--- config.mk ---
export PLATFORM = ihp-sg13g2
export DESIGN_NAME = digit_step_ctrl
export DESIGN_NICKNAME = d
export VERILOG_FILES = /design/src/rtl/digit_step_ctrl.sv
export SDC_FILE = /design/constraint.sdc
export NUM_CORES = 1
export LEC_CHECK = 0
export BUFFER_PORTS_ARGS = -buffer_cell sg13g2_buf_2
export CELL_PAD_IN_SITES_DETAIL_PLACEMENT = 0
export CELL_PAD_IN_SITES_GLOBAL_PLACEMENT = 1
export CORE_MARGIN = 20
export CORE_UTILIZATION = 47
export DETAILED_ROUTE_END_ITERATION = 7
export GPL_ROUTABILITY_DRIVEN = 0
export PLACE_DENSITY = 0.84
export SYNTH_ARGS = -nofsm -noshare
export SYNTH_HDL_FRONTEND = slang
export SYNTH_SLANG_ARGS = --single-unit
--- constraint.sdc ---
create_clock -name clk -period 1.75 [get_ports clk]
set_input_delay 0.175 -clock clk [delete_from_list [all_inputs] [get_ports clk]]
set_output_delay 0.175 -clock clk [all_outputs]
set_load 0.01 [all_outputs]
--- src/rtl/digit_step_ctrl.sv ---
// Button front end and BCD digit stepper for one mm/ss field: it synchronises and debounces
// the buttons, runs press/hold/auto-repeat, and emits step and carry/borrow pulses.
module digit_step_ctrl #(
  parameter int DEBOUNCE_CYCLES = 16,
  parameter int REPEAT_DELAY    = 64,
  parameter int REPEAT_RATE     = 16,
  parameter int UNITS_MAX       = 9,
  parameter int TENS_MAX        = 5
) (
  input  logic       clk,
  input  logic       rst_n,
  input  logic       btn_inc,
  input  logic       btn_dec,
  input  logic       load,
  input  logic [3:0] load_tens,
  input  logic [3:0] load_units,
  output logic [3:0] tens,
  output logic [3:0] units,
  output logic       add_pulse,
  output logic       sub_pulse,
  output logic       carry,
  output logic       borrow
);

  localparam int CNT_MAX_A = (DEBOUNCE_CYCLES > REPEAT_DELAY) ? DEBOUNCE_CYCLES : REPEAT_DELAY;
  localparam int CNT_MAX   = (CNT_MAX_A > REPEAT_RATE) ? CNT_MAX_A : REPEAT_RATE;
  localparam int CW        = $clog2(CNT_MAX + 1);

  localparam logic [CW-1:0] ONE      = CW'(1);
  localparam logic [CW-1:0] DEB_LAST = CW'(DEBOUNCE_CYCLES - 1);
  localparam logic [CW-1:0] DLY_LAST = CW'(REPEAT_DELAY - 1);
  localparam logic [CW-1:0] RPT_LAST = CW'(REPEAT_RATE - 1);
  localparam logic [3:0]    UMAX     = 4'(UNITS_MAX);
  localparam logic [3:0]    TMAX     = 4'(TENS_MAX);

  typedef enum logic [1:0] {DIR_NONE, DIR_INC, DIR_DEC} dir_t;
  typedef enum logic [1:0] {IDLE, FIRE, WAIT, RPT} state_t;

  logic          inc_p0, inc_p1, dec_p0, dec_p1;
  logic [CW-1:0] inc_cnt, dec_cnt;
  logic          deb_inc, deb_dec;
  dir_t          dir, held_dir;
  state_t        state;
  logic [CW-1:0] rpt_cnt;
  logic          step_req, step_up;
  logic [8:0]    step_res;

  function automatic logic [3:0] clamp_u(input logic [3:0] u);
    return (u > UMAX) ? UMAX : u;
  endfunction

  function automatic logic [3:0] clamp_t(input logic [3:0] t);
    return (t > TMAX) ? TMAX : t;
  endfunction

  // Result packed as {wrap, tens, units}; out-of-range digits step as if at max.
  function automatic logic [8:0] inc_step(input logic [3:0] t, input logic [3:0] u);
    logic [3:0] tc, uc;
    tc = clamp_t(t);
    uc = clamp_u(u);
    if (uc < UMAX)      return {1'b0, tc, uc + 4'd1};
    else if (tc < TMAX) return {1'b0, tc + 4'd1, 4'd0};
    else                return {1'b1, 4'd0, 4'd0};
  endfunction

  function automatic logic [8:0] dec_step(input logic [3:0] t, input logic [3:0] u);
    logic [3:0] tc, uc;
    tc = clamp_t(t);
    uc = clamp_u(u);
    if (uc != 4'd0)      return {1'b0, tc, uc - 4'd1};
    else if (tc != 4'd0) return {1'b0, tc - 4'd1, UMAX};
    else                 return {1'b1, TMAX, UMAX};
  endfunction

  // Synchroniser and debouncer stage
  always_ff @(posedge clk or negedge rst_n) begin
    if (!rst_n) begin
      inc_p0  <= 1'b0;
      inc_p1  <= 1'b0;
      dec_p0  <= 1'b0;
      dec_p1  <= 1'b0;
      inc_cnt <= '0;
      dec_cnt <= '0;
      deb_inc <= 1'b0;
      deb_dec <= 1'b0;
    end else begin
      inc_p0 <= btn_inc;
      inc_p1 <= inc_p0;
      dec_p0 <= btn_dec;
      dec_p1 <= dec_p0;
      if (inc_p1 == deb_inc) inc_cnt <= '0;
      else if (inc_cnt == DEB_LAST) begin
        deb_inc <= inc_p1;
        inc_cnt <= '0;
      end else inc_cnt <= inc_cnt + ONE;
      if (dec_p1 == deb_dec) dec_cnt <= '0;
      else if (dec_cnt == DEB_LAST) begin
        deb_dec <= dec_p1;
        dec_cnt <= '0;
      end else dec_cnt <= dec_cnt + ONE;
    end
  end

  always_comb begin
    dir = DIR_NONE;
    if (deb_inc && !deb_dec)      dir = DIR_INC;
    else if (deb_dec && !deb_inc) dir = DIR_DEC;
  end

  always_comb begin
    step_req = 1'b0;
    step_up  = 1'b0;
    case (state)
      IDLE: begin
        step_req = (dir != DIR_NONE);
        step_up  = (dir == DIR_INC);
      end
      WAIT: begin
        step_req = (dir == held_dir) && (rpt_cnt == DLY_LAST);
        step_up  = (held_dir == DIR_INC);
      end
      RPT: begin
        step_req = (dir == held_dir) && (rpt_cnt == RPT_LAST);
        step_up  = (held_dir == DIR_INC);
      end
      default: begin
        step_req = 1'b0;
        step_up  = 1'b0;
      end
    endcase
    step_res = step_up ? inc_step(tens, units) : dec_step(tens, units);
  end

  // Hold/repeat FSM and digit register stage
  always_ff @(posedge clk or negedge rst_n) begin
    if (!rst_n) begin
      state     <= IDLE;
      held_dir  <= DIR_NONE;
      rpt_cnt   <= '0;
      tens      <= 4'd0;
      units     <= 4'd0;
      add_pulse <= 1'b0;
      sub_pulse <= 1'b0;
      carry     <= 1'b0;
      borrow    <= 1'b0;
    end else begin
      add_pulse <= 1'b0;
      sub_pulse <= 1'b0;
      carry     <= 1'b0;
      borrow    <= 1'b0;
      case (state)
        IDLE: if (dir != DIR_NONE) begin
          state    <= FIRE;
          held_dir <= dir;
          rpt_cnt  <= '0;
        end
        // The FIRE cycle already counts as the first held cycle of the repeat delay.
        FIRE: begin
          rpt_cnt <= ONE;
          state   <= WAIT;
        end
        WAIT: if (dir != held_dir) begin
          state   <= IDLE;
          rpt_cnt <= '0;
        end else if (rpt_cnt == DLY_LAST) begin
          state   <= RPT;
          rpt_cnt <= '0;
        end else rpt_cnt <= rpt_cnt + ONE;
        RPT: if (dir != held_dir) begin
          state   <= IDLE;
          rpt_cnt <= '0;
        end else if (rpt_cnt == RPT_LAST) rpt_cnt <= '0;
        else rpt_cnt <= rpt_cnt + ONE;
        default: state <= IDLE;
      endcase
      if (load) begin
        tens  <= clamp_t(load_tens);
        units <= clamp_u(load_units);
      end else if (step_req) begin
        tens      <= step_res[7:4];
        units     <= step_res[3:0];
        add_pulse <= step_up;
        sub_pulse <= !step_up;
        carry     <= step_up && step_res[8];
        borrow    <= !step_up && step_res[8];
      end
    end
  end

endmodule
==> impl_metrics.yaml, run 1 <==
final_layout:
  nNetsFinal: 316
  antenna_cells: 0
  syn2layout_area_growth_pct: 8.868
  drive_gt1_share_pct: 12.38
  design_area_um2: 4589
drt:
  dr.pass1.iters: 4
  ant_nets: 0
  route.detailed.drc: 0
  routed_wl_um: 6638
  routedWlPerCell_um: 21.62
  viasPerCell: 6.212
  drt_iter0_markers: 90
  num_vias: 1907
global_route:
  grt_pass1_vias: 1987
  grt.overflow.total: 0
  antenna_found_initial: 0
  grt_max_degree: 9
  grt_pass1_wl_um: 11150
  grt_use_total_pct: 5.458
sta:
  finalHoldViolCount: 0
  setup_tns_ps: 0
  whs_ps: 36.14
  period_share_pct: 83.34
  drv_slew: 0
  min_period_ps: 1458
  rsz0062_at_grt: "no"
  maxSlewHeadroom_pct: 86.92
  skew_ps: 7.092
  drv_fanout: 0
  tightestPinTransition_ps: 328.0
  setup_viol: 0
  max_clock_freq_mhz: 685.6
floorplan:
  nWellTaps: 0
  die_h_um: 134.7
  core_area_um2: 8535
  start_util_pct: 49.38
  die_x_um: 134.7
  fp-row-count: 24
  die_area_um2: 18140
  ios: 25
synthesis:
  postSynthCellCount: 255
  syn_area_per_cell_um2: 16.53
  synth.ff_latch_count: 42
  synth_compound_area_share_pct: 13.90
  yosys_warnings: 1
  yosysSeqAreaShare_pct: 48.82
  synthDistinctLibCells: 33
  synthesis.nets: 268
  synth_simple_gate_area_share_pct: 23.51
  synth_comb_area_leader: "simple AND/OR/NAND/NOR gates"
  synth_mux_area_share_pct: 1.808
  synthXorXnorAreaFrac_pct: 6.199
  synth_area_um2: 4215
run:
  maxCapViolCount: 0
power:
  pwr_density_cell_nw_per_um2: 418.8
  p_leak_nw: 264.3
  ir_drop_uv: 2483
clocking:
  cts_buffers: 9
  cts_tree: "done"
  cts.reportedPaths.clkPinSlew_ps: 50
  cts_resized: 0
  cts_max_level: 3
  clkLatencyLatePin_ps: 230
  cts-root-buf: "buf_4"
  cts_setup_buffers: 0
  hold_buffers: 0
  clock_sinks: 42
  clockBufferDepth: 2
outcome:
  status: "completed"
setup_path:
  r2r_start: "deb_inc"
  worstSetupPathType: "reg2reg"
  startpoint_type: "flip-flop"
  required_ps: 1860
  r2r_slack_ps: 290
  crit_fanout: 8
  rr_endpoint: "units[0]"
  critPathArrivalTime_ps: 1570
  rr_worst_depth: 8
  cp-end-kind: "flip-flop"
place:
  portBuffers: 23
  placed_cell_area_um2: 4425
  hpwl_um: 4972
hold_path:
  worstHoldStart: "btn_inc"
  worstHoldPathCells: 1
  min_to: "inc_p0"
  hold_path.class: "in2reg"
[how the worst max path moves through the flow]
stage             from  slack, ps  cells past startpoint        to
5_1_grt        deb_inc        150                      8  units[2]
4_1_cts        deb_inc        300                      8  units[0]
6_report       deb_inc        290                      8  units[0]
3_5_place_dp   deb_inc        310                      8  units[0]
3_3_place_gp   deb_inc        350                      8  units[0]
2_1_floorplan  deb_inc        500                      8  units[2]
[routing by layer]
layer	vias up	wire length, um	global-route usage (%)
Metal5	-	0	0
Metal2	860	3577	13.77
Metal3	23	2941	8.689
Metal4	0	120	0
Metal1	1024	-	-
[flip-flops by register name, indices dropped and copies added (netlist names), 2 cells and up]
| signal | cells |
|---|---|
| rpt_cnt | 7 |
| units | 4 |
| tens | 3 |
| held_dir | 2 |
| dec_cnt | 7 |
| inc_cnt | 7 |
| state | 2 |
[per-stage QoR]
stage	std cells	utilization, %	power (mW)	worst slack [ps]
2_1_floorplan	255	-	1.460	504.3
3_3_place_gp	292	51.85	1.519	346.3
3_5_place_dp	292	51.85	1.521	308.3
4_1_cts	307	53.76	1.935	300.9
5_1_grt	307	53.76	1.991	151.5
6_report	307	53.76	1.922	291.5
[cell usage after synthesis]
cell	number	area, um^2
nor4_2	2	43.55
xor2_1	9	130.6
nor2_1	37	268.5
nand2b_1	4	36.29
inv_1	13	70.76
nand3_1	9	81.65
or4_1	1	14.52
nand3b_1	6	76.20
a22oi_1	8	86.79
buf_4	3	43.55
buf_16	2	90.72
a221oi_1	7	101.6
buf_2	1	9.072
or3_1	3	38.10
o21ai_1	27	244.9
and2_1	5	45.36
nor2b_1	4	36.29
buf_1	3	21.77
mux2_1	2	36.29
a21oi_1	14	127.0
or2_1	6	54.43
nor4_1	3	32.66
nand4_1	2	21.77
mux2_2	2	39.92
nand2_1	12	87.09
tielo	1	7.258
xnor2_1	9	130.6
nor3_1	13	117.9
or2_2	1	10.89
nor2b_2	1	12.70
a21o_1	2	25.40
and3_1	1	12.70
dfrbpq_1	42	2058
[cell families (layout without fill, tap and decap cells)]
| logic type | after synthesis | count (layout) |
|---|---|---|
| AND/OR/NAND/NOR | 110 | 110 |
| AO/OA/AOI/OAI | 58 | 58 |
| flip-flops | 42 | 42 |
| buffers and inverters | 22 | 74 |
| XOR/XNOR | 18 | 18 |
| multiplexers | 4 | 4 |
| other | 1 | 1 |
[cells in the final DEF (no fill, tap or decap), drive strengths merged]
master  count
buf        55
dfrbpq     42
nor2       37
o21ai      27
inv        19
a21oi      14
nor3       13
nand2      12
xnor2       9
nand3       9
xor2        9
a22oi       8
a221oi      7
or2         7
nand3b      6
and2        5
nor2b       5
nor4        5
nand2b      4
mux2        4
or3         3
nand4       2
a21o        2
or4         1
and3        1
tielo       1
[worst max-delay path, stage by stage, from the launching register on]
cell and delay [ps]:
dfrbpq_1 260, buf_1 150, nor4_2 60, a221oi_1 150
nor3_1 90, a22oi_1 120, buf_1 200, mux2_2 220
mux2_1 110
[layout make-up]
cell class                 instances  area [um^2]
fill                             498         3946
inverter                          13        70.76
tie                                1        7.258
timing repair buffer              46        375.6
clock inverter                     6        32.66
multi-input combinational        190         1914
clock buffer                       9        130.6
sequential                        42         2058
[where the power goes]
part | internal [mW] | switching, mW
clock | 0.199 | 0.217
sequential | 1.33 | 0.0263
combinational | 0.0631 | 0.0844
total | 1.59 | 0.328
(Power assumes the default switching activity.)
==> inputs of run 2 (changes only) <==
==> constraint.sdc (replaced) <==
create_clock -name clk -period 1.4 [get_ports clk]
set_input_delay 0.14 -clock clk [delete_from_list [all_inputs] [get_ports clk]]
set_output_delay 0.14 -clock clk [all_outputs]
set_load 0.01 [all_outputs]
==> run 2 against run 1 <==
Net effect:
- clock skew hardly changed
- maximum frequency increased by 11%
- utilization is 1.2 points higher
- die area unchanged
- register-to-register slack worse by 210 ps
- clock power is 26% higher
- largest cell class unchanged
==> impl_metrics.yaml, run 2 (synthesis results as in run 1) <==
outcome:
  status: "completed"
sta:
  tightestPinTransition_ps: 328.7
  maxSlewHeadroom_pct: 86.89
  finalHoldViolCount: 0
  setup_viol: 0
  max_clock_freq_mhz: 760.4
  drv_fanout: 0
  skew_ps: 7.478
  setup_tns_ps: 0
  min_period_ps: 1315
  whs_ps: 72.84
  rsz0062_at_grt: "no"
  drv_slew: 0
  period_share_pct: 93.93
place:
  portBuffers: 23
  hpwl_um: 4978
floorplan:
  core_area_um2: 8535
  die_area_um2: 18140
  ios: 25
  fp-row-count: 24
  start_util_pct: 49.38
  die_h_um: 134.7
  nWellTaps: 0
  die_x_um: 134.7
final_layout:
  nNetsFinal: 324
  antenna_cells: 0
  layout_common_cells: "dfrbpq_1 (41), nor2_1 (37), o21ai_1 (27)"
  final_common_cell: "dfrbpq_1"
  largestRegisters: "dec_cnt x7, inc_cnt x7, rpt_cnt x7"
  drive_gt1_share_pct: 13.33
  syn2layout_area_growth_pct: 11.32
setup_path:
  startpoint_type: "flip-flop"
  r2r_slack_ps: 80
  slowest_delay_ps: 230
  r2r_start: "deb_inc"
  path_buf_inv: 1
  cp-end-kind: "flip-flop"
  worstPathCellList: "xor2_1 -> a221oi_1 -> nor3_1 -> a22oi_1 -> buf_4 -> mux2_2 -> mux2_1"
  required_ps: 1520
  crit_fanout: 8
  critical-path-top-delay-family: "compound AO/OA/AOI/OAI gates"
  rr_worst_depth: 7
  critPathArrivalTime_ps: 1440
  worstSetupPathType: "reg2reg"
  crit_slowest_cell: "dfrbpq_1"
  rr_endpoint: "units[0]"
hold_path:
  worstHoldStart: "load_units[2]"
  min_to: "units[2]"
  worstHoldPathCells: 3
  hold_path.class: "in2reg"
power:
  p_leak_nw: 259.9
  ir_drop_uv: 4856
  power_mw: 2.421
  pwr_density_cell_nw_per_um2: 515.9
drt:
  route.metal4.wl_um: 78
  routedWlPerCell_um: 21.37
  wl_metal3_um: 2973
  viasPerCell: 6.083
  wl_metal2_um: 3681
  num_vias: 1916
  drt_iter0_markers: 104
  route.detailed.drc: 0
  highest_layer: "Metal4"
  dr.pass1.iters: 4
  routed_wl_um: 6733
  ant_nets: 0
clocking:
  clockBufferDepth: 2
  clkLatencyLatePin_ps: 230
  cts-root-buf: "buf_4"
  cts_tree: "done"
  cts.reportedPaths.clkPinSlew_ps: 50
  clock_sinks: 42
  cts_max_level: 3
  cts_buffers: 9
global_route:
  grt_max_degree: 9
  grt_use_total_pct: 5.492
  grt.overflow.total: 0
  grt_pass1_vias: 1971
  antenna_found_initial: 0
  grt_pass1_wl_um: 11120
run:
  maxCapViolCount: 0
[run 2: how the worst max path moves through the flow]
stage                           start        to  slack [ps]  cells past startpoint
after global placement        deb_inc  units[0]         130                      7
after CTS                 held_dir[1]  units[0]          80                      7
after global routing          deb_inc   tens[1]           5                      8
final                         deb_inc  units[0]          80                      7
after detailed placement      deb_inc  units[0]         100                      7
after floorplan               deb_inc  units[2]         150                      8
[run 2: per-layer routing]
metal	up-vias	GRT usage, %
Metal1	1040	-
Metal2	841	13.69
Metal3	35	8.867
Metal4	0	0
Metal5	-	0
[run 2: metrics by stage]
stage	utilization (%)	cell area (um^2)	std cells	setup WS [ps]
3_5_place_dp	52.51	4482	297	96.41
6_report	54.97	4692	315	84.98
4_1_cts	54.80	4678	314	81.22
3_3_place_gp	52.51	4482	297	125.1
5_1_grt	54.97	4692	315	4.923
2_1_floorplan	-	4215	255	154.3
[run 2: final cells by class]
class	count	area (um^2)
Clock buffer	9	130.6
Clock inverter	6	32.66
Fill cell	489	3843
Inverter	13	70.76
Multi-Input combinational cell	190	1914
Sequential cell	42	2059
Tie cell	1	7.258
Timing Repair Buffer	54	477.2
[run 2: timing repair]
| action | in CTS | in global routing |
|---|---|---|
| endpoints found under the hold margin | 2 | 0 |
| hold buffers | 2 | 0 |
| endpoints found under the setup margin | 0 | 3 |
| setup buffers | 0 | 1 |
| resized for setup | 0 | 2 |
[run 2: where the power goes]
part           switching (mW)  internal (mW)
Clock                   0.276          0.249
Sequential             0.0331           1.66
Combinational           0.108         0.0896
[run 2: worst register-to-register path: stages, from the launching register on]
cell      delay (ps)
dfrbpq_1         230
xor2_1           120
a221oi_1         200
nor3_1            90
a22oi_1          120
buf_4            150
mux2_2           180
mux2_1           110
==> inputs of run 3 (changes only) <==
--- a/config.mk
+++ b/config.mk
@@ -5,11 +5,12 @@
 export SDC_FILE = /design/constraint.sdc
 export NUM_CORES = 1
 export LEC_CHECK = 0
+export ABC_AREA = 1
 export BUFFER_PORTS_ARGS = -buffer_cell sg13g2_buf_2
 export CELL_PAD_IN_SITES_DETAIL_PLACEMENT = 0
 export CELL_PAD_IN_SITES_GLOBAL_PLACEMENT = 1
 export CORE_MARGIN = 20
-export CORE_UTILIZATION = 47
+export CORE_UTILIZATION = 45
 export DETAILED_ROUTE_END_ITERATION = 7
 export GPL_ROUTABILITY_DRIVEN = 0
 export PLACE_DENSITY = 0.84
==> run 3 against run 2 <==
Net effect:
- utilization down 1.8 points
- cell area decreased by 2.8%
- count of clock-buffer cells in the layout unchanged
- sequential cell count unchanged
- die area is 0.40% higher
- largest cell class unchanged
- via count grew 2.5%
- non-clock buffer count down 13
- worst setup slack better by 67 ps
- critical endpoint is now carry
- synthesized area decreased by 3.7%
- cell count up 9.2%
- largest power group unchanged
==> impl_metrics.yaml, run 3 <==
outcome:
  status: "completed"
setup_path:
  worstPathCellList: "nand2_2 -> inv_4 -> nand2_2 -> nor3_2 -> nand3_1 -> nand2_2 -> nand2_2 -> buf_2 -> nand2_2 -> nand3_1 -> nor2_1"
  r2r_start: "rpt_cnt[0]"
  worstSetupPathType: "reg2reg"
  critical-path-top-delay-family: "simple AND/OR/NAND/NOR gates"
  crit_fanout: 8
  startpoint_type: "flip-flop"
  required_ps: 1510
  rr_endpoint: "carry"
  slowest_delay_ps: 220
  crit_slowest_cell: "dfrbpq_1"
  critPathArrivalTime_ps: 1360
  worst_path_most_repeated_cell: "nand2_2"
  r2r_slack_ps: 150
  rr_worst_depth: 11
  path_buf_inv: 2
  cp-end-kind: "flip-flop"
synthesis:
  postSynthCellCount: 291
  syn_area_per_cell_um2: 13.95
  yosys_warnings: 1
  ys.flop_type: "dfrbpq_1"
  synth_area_leaders: "dfrbpq_1 (51%), nand2_1 (9.5%), nor2_1 (7.5%)"
  yosysTopAreaCell: "dfrbpq_1"
  synth.most_common_cell: "nand2_1"
  synth.ff_latch_count: 42
  synthesis.nets: 304
  yosys-top-cells-count: "nand2_1 (53), dfrbpq_1 (42), nor2_1 (42)"
  synthDistinctLibCells: 25
  synth_top_area_share_pct: 50.69
  yosysSeqAreaShare_pct: 50.69
  synth_area_um2: 4059
sta:
  setup_tns_ps: 0
  setup_viol: 0
  tightestPinTransition_ps: 272.4
  skew_ps: 3.507
  rsz0062_at_grt: "no"
  drv_slew: 0
  period_share_pct: 89.15
  drv_fanout: 0
  finalHoldViolCount: 0
  maxSlewHeadroom_pct: 89.14
  fin_ws_ps: 151.9
  min_period_ps: 1248
  max_clock_freq_mhz: 801.2
drt:
  viasPerCell: 5.706
  route.detailed.drc: 0
  drt_iter0_markers: 70
  routed_wl_um: 6949
  num_vias: 1963
  routedWlPerCell_um: 20.20
  ant_nets: 0
  dr.pass1.iters: 4
power:
  p_leak_nw: 263.3
  internal-power_mw: 2.513
  power_frac_clock_pct: 15.3
  p_comb_share_pct: 25.8
  ir_drop_uv: 12110
  power.switching_uw: 958.1
  pwr_density_cell_nw_per_um2: 761.1
  p_sw_share_pct: 27.60
  power_frac_seq_pct: 58.9
  power_mw: 3.472
global_route:
  grt.metal3_usage_pct: 9.628
  grt.busiest_layer: "Metal2"
  grt_pass1_vias: 2037
  grt_max_degree: 9
  grt_use_total_pct: 5.644
  grt_use_metal4_pct: 0
  grt_pass1_wl_um: 11400
  antenna_found_initial: 0
  grtUsagemetal2_pct: 13.39
  grt.overflow.total: 0
hold_path:
  hold_path.class: "in2async"
floorplan:
  die_h_um: 135.0
  core_area_um2: 8578
  start_util_pct: 47.31
  die_area_um2: 18220
  nWellTaps: 0
  ios: 25
  die_x_um: 135.0
  fp-row-count: 24
place:
  pre_cts_ws_ps: 150.5
  portBuffers: 23
  placed_cell_area_um2: 4365
  hpwl_um: 5414
  dpl.cell_count: 327
final_layout:
  syn2layout_area_growth_pct: 12.38
  largestRegisters: "dec_cnt x7, inc_cnt x7, rpt_cnt x7"
  layout_common_cells: "nand2_1 (53), inv_1 (47), nor2_1 (42), dfrbpq_1 (42), buf_2 (26)"
  nNetsFinal: 353
  antenna_cells: 0
  final_cells: 344
  final_common_cell: "nand2_1"
  design_area_um2: 4561
  drive_gt1_share_pct: 13.66
clocking:
  clock_sinks: 42
  cts_max_level: 3
  cts_tree: "done"
  cts.reportedPaths.clkPinSlew_ps: 40
  cts_buffers: 9
  clkLatencyLatePin_ps: 230
  clockBufferDepth: 2
  cts-root-buf: "buf_4"
  cts_resized: 0
run:
  maxCapViolCount: 0
==> run 3: changes by cell type after synthesis, sizes merged, moves of 6 or more <==
cell	before	now
nand2	12	60
inv	13	44
nand3	9	21
o21ai	27	16
xor2	9	0
a221oi	7	0
nand4	2	9
or2	7	0
xnor2	9	2
a22oi	8	2
buf	9	3
nor2	37	43
==> run 3: how the worst max path moves through the flow <==
| stage | from | to | slack [ps] | depth (start not counted) |
|---|---|---|---|---|
| floorplan | rpt_cnt[0] | tens[2] | 300 | 10 |
| global placement | rpt_cnt[0] | carry | 190 | 11 |
| detailed placement | rpt_cnt[0] | carry | 150 | 11 |
| CTS | rpt_cnt[0] | carry | 130 | 11 |
| global route | rpt_cnt[0] | carry | 9 | 11 |
| finish | rpt_cnt[0] | carry | 150 | 11 |
==> run 3: final cells by class <==
type | count | area [um^2]
fillers | 513 | 4017
flip-flops and latches | 42 | 2058
multi-input cells | 201 | 1722
repair buffers | 41 | 362.9
inverters | 44 | 248.6
clock buffers | 9 | 130.6
clock inverters | 6 | 32.66
tie cells | 1 | 7.258
==> run 3: repair_timing <==
| item | in CTS | in global routing |
|---|---|---|
| setup buffers | 0 | 0 |
| setup endpoints to repair | 0 | 0 |
| hold endpoints to repair | 2 | 0 |
| hold buffers | 2 | 0 |
==> run 3: power by group through the flow <==
| stage | clock network, mW | registers, mW | logic (mW) |
|---|---|---|---|
| after floorplan | 0 | 2.07 | 0.587 |
| after global placement | 0 | 2.06 | 0.891 |
| after detailed placement | 0 | 2.07 | 0.890 |
| after CTS | 0.549 | 2.05 | 0.899 |
| after global routing | 0.595 | 2.07 | 1.00 |
| final | 0.531 | 2.04 | 0.896 |
==> run 3: per-stage QoR <==
stage	util [%]	hold slack (ps)
5_1_grt	53.17	120.0
3_5_place_dp	50.89	186.2
3_3_place_gp	50.89	185.4
4_1_cts	53.17	137.3
2_1_floorplan	-	172.2
6_report	53.17	146.8
==> run 3: cells by family after synthesis <==
| group | Yosys count | synth area share, % |
|---|---|---|
| compound gates | 39 | 8.984 |
| xor+xnor | 2 | 0.7153 |
| buf+inv | 47 | 6.706 |
| flops | 42 | 50.69 |
| other cells | 1 | 0.1788 |
| simple gates | 160 | 32.72 |
==> run 3: worst reg2reg max path: stages (launching register included) <==
cell,delay [ps]
dfrbpq_1,220
nand2_2,80
inv_4,40
nand2_2,60
nor3_2,90
nand3_1,170
nand2_2,60
nand2_2,50
buf_2,130
nand2_2,70
nand3_1,100
nor2_1,60
==> run 3: per-layer routing <==
layer   vias to the layer above  wire length (um)
Metal1                     1075                 -
Metal4                        0                71
Metal5                        -                 0
Metal3                       22              3288
Metal2                      866              3589
